==> config.mk <==
export PLATFORM = asap7
export DESIGN_NAME = rv32_regfile
export DESIGN_NICKNAME = d
export VERILOG_FILES = /design/src/rtl/rv32_pkg.sv /design/src/rtl/rv32_regfile_rdport.sv /design/src/rtl/rv32_regfile.sv
export SDC_FILE = /design/constraint.sdc
export NUM_CORES = 2
export LEC_CHECK = 0
export BUFFER_PORTS_ARGS = -buffer_cell BUFx4_ASAP7_75t_R
export CAP_MARGIN = 15
export CORE_MARGIN = 1.5
export CORE_UTILIZATION = 64
export CORNER = WC
export DETAILED_ROUTE_END_ITERATION = 12
export PLACE_DENSITY = 0.83
export SLEW_MARGIN = 20
export SYNTH_ARGS = -nofsm -noshare
export SYNTH_HDL_FRONTEND = slang
export SYNTH_SLANG_ARGS = --single-unit
==> constraint.sdc <==
# times in ps, capacitances in fF
create_clock -name clk -period 510 [get_ports clk]
set_clock_uncertainty 5 [all_clocks]
set_input_delay 76.5 -clock clk [delete_from_list [all_inputs] [get_ports clk]]
set_output_delay 76.5 -clock clk [all_outputs]
set_load 5 [all_outputs]
==> src/rtl/rv32_pkg.sv <==
// Shared constants and types for the RV32I integer register file.
// Address and data widths are fixed here so every user sees one definition.
package rv32_pkg;

  localparam int XLEN  = 32;
  localparam int NREGS = 32;
  localparam int AW    = $clog2(NREGS);

  typedef logic [AW-1:0]   reg_addr_t;
  typedef logic [XLEN-1:0] xlen_t;

  localparam reg_addr_t REG_ZERO = 5'd0;

endpackage

==> src/rtl/rv32_regfile_rdport.sv <==
// One combinational read port: x0 zero-check, optional write-first bypass
// from the write port, otherwise the stored register value.
module rv32_regfile_rdport
  import rv32_pkg::*;
#(
  parameter int XLEN   = rv32_pkg::XLEN,
  parameter int NREGS  = rv32_pkg::NREGS,
  parameter int AW     = rv32_pkg::AW,
  parameter int BYPASS = 1
) (
  input  logic                       i_en,
  input  logic [AW-1:0]              i_addr,
  input  logic [AW-1:0]              i_rd_address,
  input  logic [XLEN-1:0]            i_rd_value,
  input  logic [NREGS-1:0][XLEN-1:0] i_regs,
  output logic [XLEN-1:0]            o_value
);

  logic            w_is_zero;
  logic            w_hit;
  logic [XLEN-1:0] w_stored;

  assign w_is_zero = (i_addr == AW'(REG_ZERO));
  assign w_hit     = (BYPASS != 0) && (i_addr == i_rd_address);
  assign w_stored  = i_regs[i_addr];

  // While reset is held the port reads zero, even if a write is presented.
  always_comb begin
    o_value = '0;
    if (i_en && !w_is_zero) begin
      o_value = w_hit ? i_rd_value : w_stored;
    end
  end

endmodule

==> src/rtl/rv32_regfile.sv <==
// RV32I integer register file: x1..x31 storage, one clocked write port and
// two combinational read ports; x0 has no storage and always reads zero.
module rv32_regfile
  import rv32_pkg::*;
#(
  parameter int XLEN   = rv32_pkg::XLEN,
  parameter int NREGS  = rv32_pkg::NREGS,
  parameter int AW     = rv32_pkg::AW,
  parameter int BYPASS = 1
) (
  input  logic            clk,
  input  logic            reset_n,
  input  logic [AW-1:0]   rs1_address,
  input  logic [AW-1:0]   rs2_address,
  input  logic [AW-1:0]   rd_address,
  input  logic [XLEN-1:0] rd_value,
  output logic [XLEN-1:0] rs1_value_o,
  output logic [XLEN-1:0] rs2_value_o
);

  logic [XLEN-1:0]            r_mem [1:NREGS-1];
  logic [NREGS-1:0][XLEN-1:0] w_regs;
  logic                       w_wr_en;

  // Unknown or zero rd_address never enables a write.
  assign w_wr_en   = (rd_address != AW'(REG_ZERO));
  assign w_regs[0] = '0;

  genvar gi;
  generate
    for (gi = 1; gi < NREGS; gi++) begin : g_reg
      always_ff @(posedge clk or negedge reset_n) begin
        if (!reset_n) begin
          r_mem[gi] <= '0;
        end else if (w_wr_en && (rd_address == AW'(gi))) begin
          r_mem[gi] <= rd_value;
        end
      end
      assign w_regs[gi] = r_mem[gi];
    end
  endgenerate

  rv32_regfile_rdport #(
    .XLEN   (XLEN),
    .NREGS  (NREGS),
    .AW     (AW),
    .BYPASS (BYPASS)
  ) u_rs1 (
    .i_en         (reset_n),
    .i_addr       (rs1_address),
    .i_rd_address (rd_address),
    .i_rd_value   (rd_value),
    .i_regs       (w_regs),
    .o_value      (rs1_value_o)
  );

  rv32_regfile_rdport #(
    .XLEN   (XLEN),
    .NREGS  (NREGS),
    .AW     (AW),
    .BYPASS (BYPASS)
  ) u_rs2 (
    .i_en         (reset_n),
    .i_addr       (rs2_address),
    .i_rd_address (rd_address),
    .i_rd_value   (rd_value),
    .i_regs       (w_regs),
    .o_value      (rs2_value_o)
  );

endmodule

Word-level counts from Yosys, hierarchy flattened
Cells that the tools add are included.
- bits of input ports: 49
- word-level logic and storage cells: 112
- output and inout port bits: 64
- register bits: 992
- eq/ne operators: 33
- reduce and logical (&&, ||, !) cells: 38
- $lt $le $gt $ge: 2
- muxes and demuxes: 8
- operators with widths (operator ; number):
    32-bit binary-select mux with 5-bit select ; 2
    32-bit 2-to-1 mux ; 6
    5-bit == test (second input constant) ; 16
    5-bit by 4-bit == test with 1-bit output (second input constant) ; 8
    1-bit logical AND ; 33
    5-bit by 3-bit == test with 1-bit output (second input constant) ; 4
    5-bit by 6-bit less-than comparator with 1-bit output (second input constant) ; 2
    5-bit by 2-bit == test with 1-bit output (second input constant) ; 2
    5-bit == test ; 2
    5-bit logical NOT ; 2
    5-bit by 1-bit == test with 1-bit output (second input constant) ; 1
    5-bit nonzero test ; 1
    1-bit logical NOT ; 2

Longest topological paths before layout
- depth in word-level cells: 4
- gate-level depth with buffers: 9
- depth with buffers taken out: 6

Hierarchy
From an unflattened synthesis, not the netlist that was laid out.
- cell total of the unflattened synthesis: 8179
- area, all modules: 995.435 um2
- modules (own cells, without submodules) (module ; cells each ; times used ; seq. area each (um2) ; area each (um2)):
    rv32_regfile ; 4333 ; 1 ; 376.047 ; 637.627
    rv32_regfile_rdport (u_rs1) ; 1938 ; 1 ; 0.000 ; 178.911
    rv32_regfile_rdport (u_rs2) ; 1908 ; 1 ; 0.000 ; 178.897

Worst setup path after synthesis
Ideal clock, no wire load.
- path type: input to output
- start: in rs1_address[0]
- end: out rs1_value_o[1]
- data required time: 428.5 ps
- cell stages on the path: 9
- path slack: 11.9 ps
- arrival: 416.6 ps
- buffers on the path: 3
- path through: BUFx6f > INVx3 > BUFx6f > BUFx4f > NAND2x1 > OA211x2 > OR4x1 > AO32x1 > OA21x2
- word-level cells in the longest chain between the ends: 4
- RTL lines (item ; line ; RTL):
    start: declaration ; rv32_regfile.sv:13 ; input logic [AW-1:0] rs1_address,
    32-bit binary-select mux with 5-bit select / 5-bit logical NOT (equally long branches) ; rv32_regfile_rdport.sv:25, rv32_regfile_rdport.sv:23 ;
    32-bit 2-to-1 mux (implied by the code) / 1-bit logical NOT (equally long branches) ; rv32_regfile_rdport.sv:25, rv32_regfile_rdport.sv:30 ;
    32-bit 2-to-1 mux / 1-bit logical AND (equally long branches) ; rv32_regfile_rdport.sv:31, rv32_regfile_rdport.sv:30 ;
    32-bit 2-to-1 mux (*) ; rv32_regfile_rdport.sv:30 ; if (i_en && !w_is_zero) begin
    end: declaration ; rv32_regfile.sv:17 ; output logic [XLEN-1:0] rs1_value_o,
Every way passes the cells marked *; elsewhere a longest branch is shown, timed or not. The select of a mux whose other input is x is not followed.

Worst setup path after layout
- start: reg r_mem[573] in the netlist's numbering
- end: out rs2_value_o[29]
- word-level cells in the longest chain between the ends: 4
- RTL lines (item ; line ; RTL):
    start: declaration ; rv32_regfile.sv:21 ; logic [XLEN-1:0] r_mem [1:NREGS-1];
    start signal: indexed assignment ; rv32_regfile.sv:36 ; r_mem[gi] <= rd_value;
    32-bit binary-select mux with 5-bit select ; rv32_regfile_rdport.sv:25 ; assign w_stored = i_regs[i_addr];
    32-bit 2-to-1 mux (implied by the code) ; rv32_regfile_rdport.sv:25 ;
    32-bit 2-to-1 mux ; rv32_regfile_rdport.sv:31 ; o_value = w_hit ? i_rd_value : w_stored;
    32-bit 2-to-1 mux ; rv32_regfile_rdport.sv:30 ;
    end: declaration ; rv32_regfile.sv:18 ; output logic [XLEN-1:0] rs2_value_o
No other way between the ends. The select of a mux whose other input is x is not followed.

==> run_results.csv <==
group,metric,value,unit
yosys,yosysWarnings,1,
clock_tree,clk_pin_slew,26,ps
finish,syn2layout_area_growth,14.1,%
power,p_per_area,5970,nW/um^2
finish,utilization,73.5,%
yosys,synth-seq-cells,992,
min_path,hp-class,"primary input to asynchronous set/reset pin",
timing,tightest_slew,249,ps
die,core.rowCount,140,
placement,place_congestion,0.656,
yosys,synth_area,922,um^2
critical_path,critPathMaxFanout,2,
route,routed.top_layer,"M7",
critical_path,start_kind,"flip-flop",
grt,grt_overflow,0,
grt,grt_pass1_vias,66900,
power,p_int,0.00419,W
yosys,ys_seq_area_share,40.8,%
critical_path,critical_path_required,429,ps
job,max_cap_violations,0,
clock_tree,root_buffer,"BUFx8",
route,ant_nets,0,
die,pin_count,113,
power,ir_drop,5490,uV
clock_tree,cts_tree,"done",
placement,dpl_cell_area,1000,um^2
die,core,1430,um^2
finish,drive_gt1_share,30.6,%
power,power_frac_clock,22.1,%
route,wl_m4,6980,um
route,vias_per_cell,8.88,
clock_tree,clkSinkCount,992,
placement,dpl.hpwl,19400,um
power,power_switching,0.00208,W
finish,antenna_cells,0,
finish,reg_top3,"r_mem x992",
route,post_drt_wl_per_cell,3.30,um
power,p_leak,9990,nW
clock_tree,cts_buffer_depth,3,
yosys,synth.distinct_cells,32,
clock_tree,worstSkewPairLatency,167,ps
power,p_sw_share,33.2,%
die,die_x,41.0,um
finish,top_register,"r_mem",
run_status,failed_checks,"setup timing",
power,p_comb_share,36.1,%
power,p_seq_share,41.8,%
route,vias,77900,
grt,grt_usage,20.0,%
route,route.m3.wl,13900,um
timing,finalSetupViolations,64,
clock_tree,htreeDepth,2,
placement,io_buffers,112,
finish,design_area,1050,um^2
timing,finalCriticalPeriod,678,ps
route,drt-m2-wl,6930,um
finish,final_common_cell,"AO21x1",
route,drt-pass1-iter-count,6,
route,drc,0,
timing,final.period_utilization,133,%
timing,max_slew_margin,22.2,%
timing,setup_tns,-8981,ps
route,drt_iter0_markers,2827,
timing,fmax,1.48,GHz
critical_path,end_kind,"output port",
finish,largest_register_ffs,992,
grt,grt_pass1_wl,41300,um
finish,final_nets,8423,
grt,grt_max_degree,85,
yosys,synthCells,6965,
timing,setup_ws,-168,ps
die,start_util,64.4,%
timing,finalHoldViolCount,0,
timing,finalMaxSlewViolations,0,
yosys,synth_area_per_cell,0.132,um^2
timing,grt_setup_unrepaired,"true",
clock_tree,cts_buffers,56,
critical_path,worstPathArrival,596,ps
critical_path,ff2ff_setup_slack,6,ps
power,total_power,0.00628,W
run_status,status,"complete, but fails checks",
route,routed_wl,29000,um
finish,layout_common_cells,"AO21x1, NOR2x1, DFFASRHQNx1, TIEHIx1, OA211x2",
die,dieArea,1680,um^2
critical_path,crit_type,"flip-flop to output port",
die,die_y,41.0,um
## cells by family (layout without fill, tap and decap cells)
group	after synthesis	in the layout	synth area share [%]
compound gates	2643	2643	29.8
xor+xnor	6	6	0.104
buf+inv	1059	1521	7.59
flops	992	992	40.8
other cells	1	992	0.00474
simple gates	2264	2264	21.7
## cells in the mapped netlist
library cell,count,area share [%]
AND3x1,13,0.12
TIEHIx1,1,0.0047
OR4x1,108,1.2
NOR2x2,11,0.17
OA211x2,667,8.4
OA22x2,16,0.25
AND5x1,1,0.013
AND4x1,8,0.089
AO32x1,59,0.75
AOI21x1,45,0.57
AND2x2,239,2.3
BUFx2,594,4.7
OA21x2,251,2.8
DFFASRHQNx1,992,41
INVx3,1,0.0079
AO33x2,18,0.28
INVx2,2,0.013
AO221x1,32,0.51
NAND2x1,607,5.8
XOR2x2,4,0.070
OAI21x1,3,0.038
NOR2x1,1042,9.9
AO21x1,1403,13
BUFx3,101,0.96
AOI211x1,133,2.5
OR2x2,183,1.7
XNOR2x2,2,0.035
OR3x1,52,0.49
BUFx4f,11,0.14
BUFx6f,11,0.17
AOI221x1,16,0.35
INVx1,339,1.6
## power by group through the flow
| stage | Sequential, W | Combinational (W) | Clock [W] |
|---|---|---|---|
| 4_1_cts | 0.00261 | 0.00220 | 0.00137 |
| 3_3_place_gp | 0.00265 | 0.00201 | 0 |
| 2_1_floorplan | 0.00262 | 0.00166 | 0 |
| 5_1_grt | 0.00264 | 0.00234 | 0.00143 |
| 6_report | 0.00262 | 0.00227 | 0.00139 |
| 3_5_place_dp | 0.00265 | 0.00205 | 0 |
## stage by stage
step / std cells / setup slack, ps / hold slack, ps
2_1_floorplan: 7956 / 11.9 / 43.3
3_3_place_gp: 8419 / -166 / 75.9
3_5_place_dp: 8419 / -164 / 76.1
4_1_cts: 8740 / -176 / 0.536
5_1_grt: 8769 / -179 / 4.19
6_report: 8769 / -168 / 2.45
## worst paths after layout
path                                   startpoint                endpoint  cells after the start
hold reg to reg             r_mem[32]$_DFFE_PN0P_   r_mem[32]$_DFFE_PN0P_                      2
setup / recovery           r_mem[573]$_DFFE_PN0P_         rs2_value_o[29]                      7
setup reg to reg           r_mem[901]$_DFFE_PN0P_  r_mem[901]$_DFFE_PN0P_                     15
min in group clk                     rd_value[18]  r_mem[434]$_DFFE_PN0P_                      3
hold / removal                            reset_n  r_mem[698]$_DFFE_PN0P_                      4
max in group asynchronous                 reset_n  r_mem[184]$_DFFE_PN0P_                      8
## timing repair
item / in CTS / in global routing
endpoints found under the hold margin: 755 / 0
pin swaps: 209 / 87
setup buffers: 190 / 33
endpoints found under the setup margin: 64 / 66
gates cloned: 0 / 0
hold buffers: 29 / 0
gates resized for setup: 165 / 18
## final cells by class
type	count	area, um^2
sequential	992	376
inverter	342	15.4
multi-input combinational	4913	476
clock buffer	89	22.1
clock inverter	13	1.79
fill	6850	380
tie	992	43.4
timing repair buffer	1077	107
tap	351	10.2
## metal layers
| metal | vias to the layer above | GRT usage (%) |
|---|---|---|
| M3 | 9675 | 40.6 |
| M1 | 25700 | - |
| M4 | 1028 | 9.59 |
| M6 | 6 | 0.139 |
| M5 | 107 | 4.25 |
| M7 | - | 0.136 |
| M2 | 41300 | 44.2 |
## worst max-delay path, cell delays in order (launching register included)
cell,delay [ps]
DFFASRHQNx1,93
NAND2x1,18
OA211x2,54
OA21x2,37
OR4x1,57
OA211x2,64
OA21x2,60
BUFx6f,42
No activity file was read; power rests on OpenSTA's default activity.
